## src/rtl/mem_port_arbiter.sv

```systemverilog
// Arbitrates one fixed-latency single-port memory between fetch and data requesters.
// Optional conflict performance counter is built when ARB_PERF_CNT_EN is defined.
module mem_port_arbiter #(
    parameter int ADDR_W     = 16,
    parameter int DATA_W     = 32,
    parameter int MEM_LAT    = 2,
    parameter int STARVE_MAX = 4,
    parameter int CNT_W      = 16
) (
    input  logic              clk,
    input  logic              rst,
    input  logic              halt_sys,
    input  logic              f_req,
    input  logic [ADDR_W-1:0] f_addr,
    output logic              f_gnt,
    output logic              f_rvalid,
    output logic [DATA_W-1:0] f_rdata,
    input  logic              d_req,
    input  logic              d_we,
    input  logic [ADDR_W-1:0] d_addr,
    input  logic [DATA_W-1:0] d_wdata,
    output logic              d_gnt,
    output logic              d_rvalid,
    output logic [DATA_W-1:0] d_rdata,
    output logic              mem_en,
    output logic              mem_we,
    output logic [ADDR_W-1:0] mem_addr,
    output logic [DATA_W-1:0] mem_wdata,
    input  logic [DATA_W-1:0] mem_rdata,
    output logic              busy,
    output logic [CNT_W-1:0]  conflict_cnt
);

    // Handshake: a requester holds req until it sees gnt high in the same cycle;
    // the matching rvalid pulse arrives exactly MEM_LAT cycles after that grant.

    typedef enum logic [1:0] {IDLE, WAIT, RESP} state_t;

    localparam logic [3:0] LAT_INIT   = 4'(MEM_LAT - 1);
    localparam logic [7:0] STARVE_LIM = 8'(STARVE_MAX);

    state_t     state;
    logic [3:0] lat_cnt;
    logic       owner;      // 0 = fetch, 1 = data
    logic       owner_we;
    logic [7:0] starve_cnt;

    logic grant_ok;
    logic f_win;
    logic d_win;
    logic resp;

    always_comb begin
        grant_ok = !rst && !halt_sys && (state == IDLE || state == RESP);
        f_win    = grant_ok && f_req && (!d_req || starve_cnt >= STARVE_LIM);
        d_win    = grant_ok && d_req && !f_win;
        resp     = !rst && (state == RESP);
    end

    assign f_gnt     = f_win;
    assign d_gnt     = d_win;
    assign mem_en    = f_win || d_win;
    assign mem_we    = d_win && d_we;
    assign mem_addr  = f_win ? f_addr : (d_win ? d_addr : '0);
    assign mem_wdata = d_win ? d_wdata : '0;

    assign f_rvalid  = resp && !owner;
    assign d_rvalid  = resp && owner;
    assign f_rdata   = f_rvalid ? mem_rdata : '0;
    assign d_rdata   = (d_rvalid && !owner_we) ? mem_rdata : '0;
    assign busy      = (state != IDLE);

    always_ff @(posedge clk) begin
        if (rst) begin
            state      <= IDLE;
            lat_cnt    <= '0;
            owner      <= 1'b0;
            owner_we   <= 1'b0;
            starve_cnt <= '0;
        end else begin
            if (f_win || d_win) begin
                owner    <= d_win;
                owner_we <= d_win && d_we;
                lat_cnt  <= LAT_INIT;
                state    <= (MEM_LAT == 1) ? RESP : WAIT;
            end else if (state == WAIT) begin
                lat_cnt <= lat_cnt - 4'd1;
                if (lat_cnt == 4'd1) begin
                    state <= RESP;
                end
            end else if (state == RESP) begin
                state <= IDLE;
            end

            // Denied fetch cycles count even while halted or waiting.
            if (f_win) begin
                starve_cnt <= '0;
            end else if (f_req && starve_cnt < STARVE_LIM) begin
                starve_cnt <= starve_cnt + 8'd1;
            end
        end
    end

`ifdef ARB_PERF_CNT_EN
    logic [CNT_W-1:0] conflict_q;

    always_ff @(posedge clk) begin
        if (rst) begin
            conflict_q <= '0;
        end else if (f_req && d_req && conflict_q != '1) begin
            conflict_q <= conflict_q + 1'b1;
        end
    end

    assign conflict_cnt = conflict_q;
`else
    assign conflict_cnt = '0;
`endif

endmodule
```

## config.mk

```make
export PLATFORM = ihp-sg13g2
export DESIGN_NAME = mem_port_arbiter
export DESIGN_NICKNAME = d
export VERILOG_FILES = /design/src/rtl/mem_port_arbiter.sv
export SDC_FILE = /design/constraint.sdc
export NUM_CORES = 1
export LEC_CHECK = 0
export BUFFER_PORTS_ARGS = -buffer_cell sg13g2_buf_2
export CAP_MARGIN = 5
export CORE_UTILIZATION = 36
export CTS_CLUSTER_SIZE = 7
export DETAILED_ROUTE_END_ITERATION = 12
export GPL_TIMING_DRIVEN = 1
export PLACE_DENSITY = 0.83
export SYNTH_ARGS = -nofsm -noshare
export SYNTH_HDL_FRONTEND = slang
export SYNTH_SLANG_ARGS = --single-unit
```

## constraint.sdc

```tcl
create_clock -name clk -period 1.35 [get_ports clk]
set_input_delay 0 -clock clk [delete_from_list [all_inputs] [get_ports clk]]
set_output_delay 0 -clock clk [all_outputs]
set_load 0.02 [all_outputs]
```

==> results of run 1 <==
## registers in the layout, indices dropped and copies added (netlist names)
signal      count
owner_we        1
lat_cnt         4
owner           1
state           2
starve_cnt      8
## kinds of logic (layout without fill, tap and decap cells)
| family | after synthesis | after routing | share of synthesized area (%) |
|---|---|---|---|
| buffers and inverters | 42 | 272 | 11.7 |
| and+or+nand+nor | 170 | 170 | 50.7 |
| DFF | 16 | 16 | 25.6 |
| AOI/OAI and AO/OA | 29 | 29 | 9.18 |
| other | 2 | 32 | 0.474 |
| xor gates and xnor gates | 5 | 5 | 2.37 |
## worst min path at each step
stage	startpoint	end	slack, ns	cells past startpoint
after floorplan	rst	lat_cnt[0]	0.05	1
after global placement	rst	lat_cnt[0]	0.16	2
after detailed placement	rst	lat_cnt[0]	0.17	2
after CTS	d_we	owner_we	0.01	2
after global routing	d_we	owner_we	0.02	2
final	d_we	owner_we	0.02	2
## critical path, cell delays in order (launching register included)
cell and delay (ns):
dfrbpq_1 0.19, nor4_2 0.15, nand3_1 0.14, buf_2 0.12, a21oi_2 0.09, buf_8 0.10
buf_2 0.10, and2_1 0.10, buf_2 0.10
## layout make-up
type / instances / area [sq um]
Fill cell: 476 / 2900
Timing Repair Buffer: 261 / 2380
Multi-Input combinational cell: 204 / 1920
Sequential cell: 16 / 784
Tie cell: 32 / 232
Clock buffer: 5 / 72.6
Inverter: 6 / 32.7
## power groups by stage
| stage | sequential, uW | clock, uW | combinational [uW] |
|---|---|---|---|
| CTS | 678 | 244 | 343 |
| floorplan | 681 | 0 | 178 |
| global route | 681 | 262 | 391 |
| detailed placement | 685 | 0 | 339 |
| finish | 679 | 239 | 360 |
| global placement | 684 | 0 | 330 |
## metrics by stage
stage	power [uW]	setup slack, ns	hold WS, ns
after detailed placement	1020	0.132	0.171
final	1280	0.0800	0.0202
after CTS	1270	0.0156	0.0135
after global placement	1010	0.165	0.165
after global routing	1330	-0.00910	0.0158
after floorplan	859	0.292	0.0527
## what timing repair did
item	CTS	global route
endpoints found under the hold margin	2	0
setup buffers	2	4
endpoints found under the setup margin	27	74
pin swaps	1	3
gates resized for setup	1	14
hold buffers	1	0
## per-layer routing
| metal | wire length (microns) | GRT usage, % | part of all wire, % | up-vias |
|---|---|---|---|---|
| Metal1 | - | - | - | 1341 |
| Metal2 | 7810 | 28.5 | 59 | 1172 |
| Metal3 | 5000 | 14.4 | 38 | 53 |
| Metal4 | 375 | 0.178 | 2.8 | 0 |
| Metal5 | 0 | 0 | 0 | - |
## synth_stat cells, types with 2 or more instances
library cell | count | area, sq um
and2_1 | 102 | 925
buf_1 | 30 | 218
nand2_1 | 21 | 152
o21ai_1 | 17 | 154
dfrbpq_1 | 16 | 784
nand4_1 | 16 | 174
nor2_1 | 8 | 58.1
a21oi_1 | 7 | 63.5
inv_1 | 6 | 32.7
nor3_1 | 6 | 54.4
nand3_1 | 4 | 36.3
xnor2_1 | 4 | 58.1
a21o_1 | 3 | 38.1
buf_8 | 3 | 70.8
nand2b_1 | 3 | 27.2
or2_1 | 3 | 27.2
and3_1 | 2 | 25.4
buf_4 | 2 | 29.0
==> reports/results.tsv, run 1 <==
metric	value	unit
grt_max_degree	9	
timing.fmax	787	MHz
startpoint_type	register	
layout_common_cells	229 x buf_2, 102 x and2_1, 27 x buf_1	
p_comb_share	28.2	%
fin_crit	1.27	ns
finalSetupTns	0	ns
worstReg2RegEnd	owner_we	
grt_pass1_vias	2443	
fin_util	65.2	%
dp.cells	512	
rows	24	
cp-endpoint	mem_wdata[24]	
grt_overflow_total	0	
numPortBuffers	220	
relSlewSlack	90.2	%
worstSetupPathType	reg -> out	
ys_types	29	
syn_area	3060	sq um
finalSetupViolCount	0	
grt_pass1_wl	18200	microns
clkSinkCount	16	
fin_cells	524	
power_density	236	nW/um^2
synth_ff_type	dfrbpq_1	
switching_power	307	uW
syn_to_final_growth	77.0	%
ir_drop	0.00448	V
drive_gt1_share	46.2	%
ys_warn_count	1	
final_common_cell	buf_2	
dieArea	16200	sq um
worstMarginPinSlew	0.245	ns
hold_path.class	in -> reg	
fin_area	5420	sq um
synth_seq_cells	16	
vias	2566	
p_sw_share	24.0	%
yosysSeqAreaShare	25.6	%
cp.arrival	1.27	ns
final_antenna_net_count	0	
drv_fanout	0	
p_leak	0.217	uW
synthCells	264	
cp.required	1.35	ns
gr-usage-all-layers	10.3	%
finalMaxSlewViolations	0	
timing.final.crit_share	94.1	%
drt_iter0_drc	184	
wl	13200	microns
critical_path.max_fanout	8	
dp_hpwl	11700	microns
status	finished, final reports clean	
rsz0062_at_grt	yes	
fp.dieH	127	microns
clk_pin_slew	0.03	ns
viasPerCell	4.90	
die_w	127	microns
root_buffer	buf_4	
grt_antenna_before_repair	0	
cp-startpoint	starve_cnt[2]	
h-tree-depth	2	
antenna_cells	0	
core-area	8320	sq um
cts_buffers	5	
postSynthAreaPerCell	11.6	sq um
wire_per_inst	25.2	microns
end_kind	output port	
rrSetupSlack	0.28	ns
r2r_start	starve_cnt[2]	
placed_cell_area	5210	sq um
reg2reg_depth	7	
seqPwrFrac	53.1	%
tap_cells	0	
clock_skew	0.00306	ns
maxCapViolCount	0	
drtPass1Iterations	4	
final_hold_viol_count	0	
layout.nets	628	
cts_buffer_depth	2	
drcViolationCount	0	
cts_tree	done	
initial_core_util	36.8	%
place.gp.congestion	0.545	
io_pins	237	
insertion_delay	0.18	ns
intPower	970	uW
clkPwrFrac	18.7	%
Note: power is estimated with default switching activity, not from simulation.
==> run 2: changes to the inputs <==
- CTS_BUF_LIST: default -> sg13g2_buf_16
==> run 2 against run 1 <==
Compared with the run above:
- final cell count fell by 0.57%
- clock power rose to 2.9 times the previous value
- utilization rose by 0.81 points
- first-iteration DRC count fell by 0.54%
- clock skew fell by 0.0020 ns
- combinational power fell by 4%
- clock-buffer cell count did not move
- sequential share of layout area fell by 0.18 points
==> reports/results.tsv, run 2 (same netlist as run 1, synthesis figures left out) <==
metric	value	unit	change
seqPwrFrac	39.4	%	was 53.1%
place.gp.congestion	0.545		unchanged
placed_cell_area	5210	sq um	unchanged
drt_iter0_drc	183		was 184
vias	2555		was 2,566
clkPwrFrac	40.6	%	was 18.7%
rows	24		unchanged
drtPass1Iterations	6		was 4
intPower	1360	uW	was 970 uW
fin_crit	1.23	ns	was 1.27 ns
reg.largest.list	starve_cnt (8), lat_cnt (4), state (2)		unchanged
initial_core_util	36.8	%	unchanged
wire_per_inst	25.2	microns	about the same
regMostFlops	starve_cnt		unchanged
clkSinkCount	16		unchanged
worstMarginPinSlew	0.248	ns	was 0.245 ns
worst_slack	0.122	ns	was 0.0800 ns
final_hold_viol_count	0		unchanged
fill_cells	466		was 476
cp.arrival	1.23	ns	was 1.27 ns
cp-endpoint	mem_addr[10]		was mem_wdata[24]
status	finished, final reports clean		unchanged
wl	13100	microns	was 13,200 microns
cts_tree	done		unchanged
dp_slack	0.132	ns	unchanged
cts_buffers	5		unchanged
root_buffer	buf_16		was buf_4
dieArea	16200	sq um	unchanged
io_pins	237		unchanged
timing.final.crit_share	91.0	%	was 94.1%
relSlewSlack	90.1	%	was 90.2%
p_sw_share	21.2	%	was 24.0%
drv_fanout	0		unchanged
clk_pin_slew	0.02	ns	was 0.03 ns
fp.dieH	127	microns	unchanged
grt_antenna_before_repair	0		unchanged
gr-usage-all-layers	10.4	%	was 10.3%
largest_register_ffs	8		unchanged
cp.required	1.35	ns	about the same
grt_pass1_vias	2418		was 2,443
tap_cells	0		unchanged
viasPerCell	4.90		about the same
fin_area	5490	sq um	was 5420 sq um
finalMaxSlewViolations	0		unchanged
multi_input_area	1920	sq um	about the same
grt_pass1_wl	18200	microns	about the same
p_leak	0.217	uW	about the same
critical_path.max_fanout	7		was 8
insertion_delay	0.13	ns	was 0.18 ns
worstSetupPathType	reg -> out		unchanged
grt_overflow_total	0		unchanged
reg2reg_depth	5		was 7
min_from	rst		was d_we
p_comb_share	20.0	%	was 28.2%
grt_max_degree	9		unchanged
rsz0062_at_grt	no		was yes
final_antenna_net_count	0		unchanged
layout_common_cells	223 x buf_2, 102 x and2_1, 34 x buf_1		was 229 x buf_2, 102 x and2_1, 27 x buf_1
drive_gt1_share	44.9	%	was 46.2%
clock_skew	0.00104	ns	was 0.00306 ns
switching_power	367	uW	was 307 uW
timing.fmax	814	MHz	was 787 MHz
hold_ws	0.0437	ns	was 0.0202 ns
startpoint_type	register		unchanged
worstReg2RegEnd	owner_we		unchanged
antenna_cells	0		unchanged
dp_hpwl	11700	microns	unchanged
syn_to_final_growth	79.2	%	was 77.0%
power_density	315	nW/um^2	was 236 nW/um^2
h-tree-depth	2		unchanged
cp-startpoint	starve_cnt[2]		unchanged
die_w	127	microns	unchanged
cts_buffer_depth	2		unchanged
numPortBuffers	220		unchanged
layout.nets	625		was 628
finalSetupViolCount	0		unchanged
core-area	8320	sq um	unchanged
final_common_cell	buf_2		unchanged
finalSetupTns	0	ns	unchanged
ir_drop	0.00347	V	was 0.00448 V
drcViolationCount	0		unchanged
r2r_start	starve_cnt[2]		unchanged
end_kind	output port		unchanged
hold_path.class	in -> reg		unchanged
seq_area	784	sq um	unchanged
rrSetupSlack	0.35	ns	was 0.28 ns
maxCapViolCount	0		unchanged
[run 2: cell count changes in the layout (fill, tap and decap cells not counted)]
cell	change
buf_1	+7
buf_16	+5
buf_2	-6
buf_4	-5
buf_8	-3
dlygate4sd3_1	-1
nor2_1	-1
nor2_2	+1
[run 2: layer usage]
| metal | global-route usage (%) | up-vias | wire length, microns |
|---|---|---|---|
| Metal5 | 0 | - | 0 |
| Metal4 | 0.178 | 0 | 297 |
| Metal3 | 14.4 | 57 | 5040 |
| Metal2 | 28.8 | 1167 | 7790 |
| Metal1 | - | 1331 | - |
[run 2: critical path: stages (launching register included)]
cell and delay, ns:
dfrbpq_1 0.18, nor4_2 0.16, nand3_1 0.16, buf_2 0.12
buf_1 0.11, buf_2 0.12, nand4_1 0.07, o21ai_1 0.07
buf_2 0.12
[run 2: what timing repair did]
| item | 4_1_cts | 5_1_grt |
|---|---|---|
| pin swaps | 0 | 1 |
| resized for setup | 1 | 4 |
| hold buffers | 0 | 0 |
| endpoints found under the setup margin | 7 | 22 |
| setup buffers | 0 | 4 |
[run 2: area by class of cell]
cell class	instances	share of cell area, %
Multi-Input combinational cell	204	35.0
Tie cell	32	4.23
Sequential cell	16	14.3
Inverter	6	0.595
Timing Repair Buffer	258	41.8
Clock buffer	5	4.13
[run 2: worst min path at each step]
stage	to	slack, ns	depth (start not counted)
2_1_floorplan	lat_cnt[0]	0.05	1
3_3_place_gp	lat_cnt[0]	0.16	2
3_5_place_dp	lat_cnt[0]	0.17	2
4_1_cts	lat_cnt[0]	0.03	2
5_1_grt	state[0]	0.05	2
6_report	lat_cnt[0]	0.04	2
[run 2: power groups by stage]
stage	Clock [uW]	Sequential, uW	Combinational [uW]
after floorplan	0	681	178
after global placement	0	684	330
after detailed placement	0	685	339
after CTS	709	681	340
after global routing	731	684	378
final	703	682	347
[run 2: stage by stage]
step / total power, uW / cells / utilization (%)
6_report: 1730 / 521 / 66.0
5_1_grt: 1790 / 521 / 66.0
4_1_cts: 1730 / 517 / 65.5
3_5_place_dp: 1020 / 512 / 62.7
3_3_place_gp: 1010 / 512 / 62.7
2_1_floorplan: 859 / 294 / -
==> run 3: changes to the inputs <==
- CORE_ASPECT_RATIO: default -> 0.5
==> run 3 against run 2 <==
Compared with the run above:
- critical path depth fell by 3
- fmax fell by 0.89%
- sequential power barely moved
- worst setup slack got worse by 0.011 ns
- sequential cell count did not move
- via count fell by 5.4%
- die area rose by 2.4%
- sequential share of layout area rose by 0.12 points
- clock skew fell by 0.00077 ns
- cell area fell by 0.83%
- wire length fell by 5.9%
- hold slack got worse by 0.0063 ns
==> reports/results.tsv, run 3 (same netlist as run 1, synthesis figures left out) <==
metric	value	unit	change
drive_gt1_share	45.3	%	was 44.9%
syn_to_final_growth	77.7	%	was 79.2%
tap_cells	0		unchanged
p_sw_share	20.5	%	was 21.2%
dp_hpwl	11200	microns	was 11,700 microns
worst_slack	0.111	ns	was 0.122 ns
wl	12400	microns	was 13,100 microns
maxCapViolCount	0		unchanged
timing.final.crit_share	91.8	%	was 91.0%
drt_iter0_drc	107		was 183
clkPwrFrac	40.3	%	was 40.6%
finalMaxSlewViolations	0		unchanged
clock_skew	0.000267	ns	was 0.00104 ns
dp.cells	512		unchanged
largest_register_ffs	8		unchanged
drv_fanout	0		unchanged
clk_pin_slew	0.02	ns	about the same
viasPerCell	4.68		was 4.90
min_path_cells	2		unchanged
reg.largest.list	starve_cnt (8), lat_cnt (4), state (2)		unchanged
worstReg2RegEnd	starve_cnt[1]		was owner_we
regMostFlops	starve_cnt		unchanged
relSlewSlack	87.1	%	was 90.1%
dieArea	16600	sq um	was 16,200 sq um
holdPathEnd	state[0]		was lat_cnt[0]
final_common_cell	buf_2		unchanged
reg2reg_depth	5		unchanged
startpoint_type	register		unchanged
min_from	rst		unchanged
end_kind	output port		unchanged
post_cts_resized	0		was 1
switching_power	352	uW	was 367 uW
hold_ws	0.0374	ns	was 0.0437 ns
grt_antenna_before_repair	0		unchanged
rows	16		was 24
rsz0062_at_grt	yes		was no
finalSetupViolCount	0		unchanged
critical_path.max_fanout	8		was 7
rrSetupSlack	0.26	ns	was 0.35 ns
grt_max_degree	9		unchanged
r2r_start	state[0]		was starve_cnt[2]
seqPwrFrac	39.6	%	was 39.4%
ir_drop	0.00654	V	was 0.00347 V
fin_cells	517		was 521
clkSinkCount	16		unchanged
cts_buffer_depth	2		unchanged
worstMarginPinSlew	0.323	ns	was 0.248 ns
dp_slack	0.197	ns	was 0.132 ns
vias	2417		was 2,555
layout_common_cells	224 x buf_2, 101 x and2_1, 29 x buf_1		was 223 x buf_2, 102 x and2_1, 34 x buf_1
drtPass1Iterations	4		was 6
numPortBuffers	220		unchanged
power_density	316	nW/um^2	was 315 nW/um^2
insertion_delay	0.13	ns	about the same
cts_buffers	5		unchanged
fp.dieH	100	microns	was 127 microns
hold_buffers	0		unchanged
intPower	1370	uW	was 1360 uW
die_w	165	microns	was 127 microns
timing.fmax	807	MHz	was 814 MHz
io_pins	237		unchanged
cp.required	1.35	ns	about the same
root_buffer	buf_16		unchanged
layout.nets	621		was 625
wire_per_inst	23.9	microns	was 25.2 microns
p_comb_share	20.1	%	was 20.0%
initial_core_util	38.9	%	was 36.8%
grt_pass1_vias	2453		was 2,418
grt_pass1_wl	17400	microns	was 18,200 microns
total_power	1720	uW	was 1730 uW
grt_overflow_total	0		unchanged
cts_tree	done		unchanged
core-area	7870	sq um	was 8320 sq um
antenna_cells	0		unchanged
hold_path.class	in -> reg		unchanged
p_leak	0.189	uW	was 0.217 uW
h-tree-depth	2		unchanged
status	finished, final reports clean		unchanged
drcViolationCount	0		unchanged
final_hold_viol_count	0		unchanged
place.gp.congestion	0.582		was 0.545
cts_setup_buffers	0		unchanged
worstSetupPathType	reg -> out		unchanged
fin_crit	1.24	ns	was 1.23 ns
final_antenna_net_count	0		unchanged
gr-usage-all-layers	9.23	%	was 10.4%
cp.arrival	1.24	ns	was 1.23 ns
run 3: per-layer routing:
| layer | routed length, microns | share of wire, % | vias to the layer above | GRT usage [%] |
|---|---|---|---|---|
| Metal3 | 5180 | 42 | 43 | 13.4 |
| Metal4 | 178 | 1.4 | 0 | 0 |
| Metal1 | - | - | 1328 | - |
| Metal2 | 7010 | 57 | 1046 | 25.1 |
| Metal5 | 0 | 0 | - | 0 |
run 3: worst max-delay path, cell delays in order, from the launching register on:
cell and delay (ns):
dfrbpq_1 0.22, nor3_1 0.30, buf_1 0.23, nand4_1 0.16, o21ai_1 0.07, buf_2 0.12
run 3: cell type report:
type / count / area [sq um]
fill: 440 / 2420
multi-input combinational: 204 / 1910
sequential: 16 / 784
timing repair buffer: 254 / 2260
tie: 32 / 232
clock buffer: 5 / 227
inverter: 6 / 32.7
run 3: worst max path at each step:
stage | from | endpoint | slack, ns | depth (start not counted)
2_1_floorplan | starve_cnt[7] | mem_addr[10] | 0.29 | 7
3_3_place_gp | starve_cnt[7] | mem_addr[6] | 0.21 | 7
3_5_place_dp | starve_cnt[7] | mem_addr[6] | 0.20 | 7
4_1_cts | starve_cnt[7] | mem_addr[6] | 0.05 | 7
5_1_grt | state[0] | d_rdata[28] | -0.03 | 5
6_report | state[0] | mem_addr[3] | 0.11 | 5
run 3: power groups by stage:
stage	Sequential [uW]	Combinational, uW	Clock (uW)
2_1_floorplan	681	178	0
3_3_place_gp	684	332	0
3_5_place_dp	685	338	0
4_1_cts	680	340	700
5_1_grt	683	376	724
6_report	681	346	692
run 3: through the flow:
stage / util, % / instance area [sq um] / setup TNS [ns]
floorplan: - / 3280 / 0
global placement: 66.1 / 5200 / 0
detailed placement: 66.1 / 5200 / 0
CTS: 69.0 / 5430 / 0
global route: 69.2 / 5440 / -0.231
finish: 69.2 / 5440 / 0
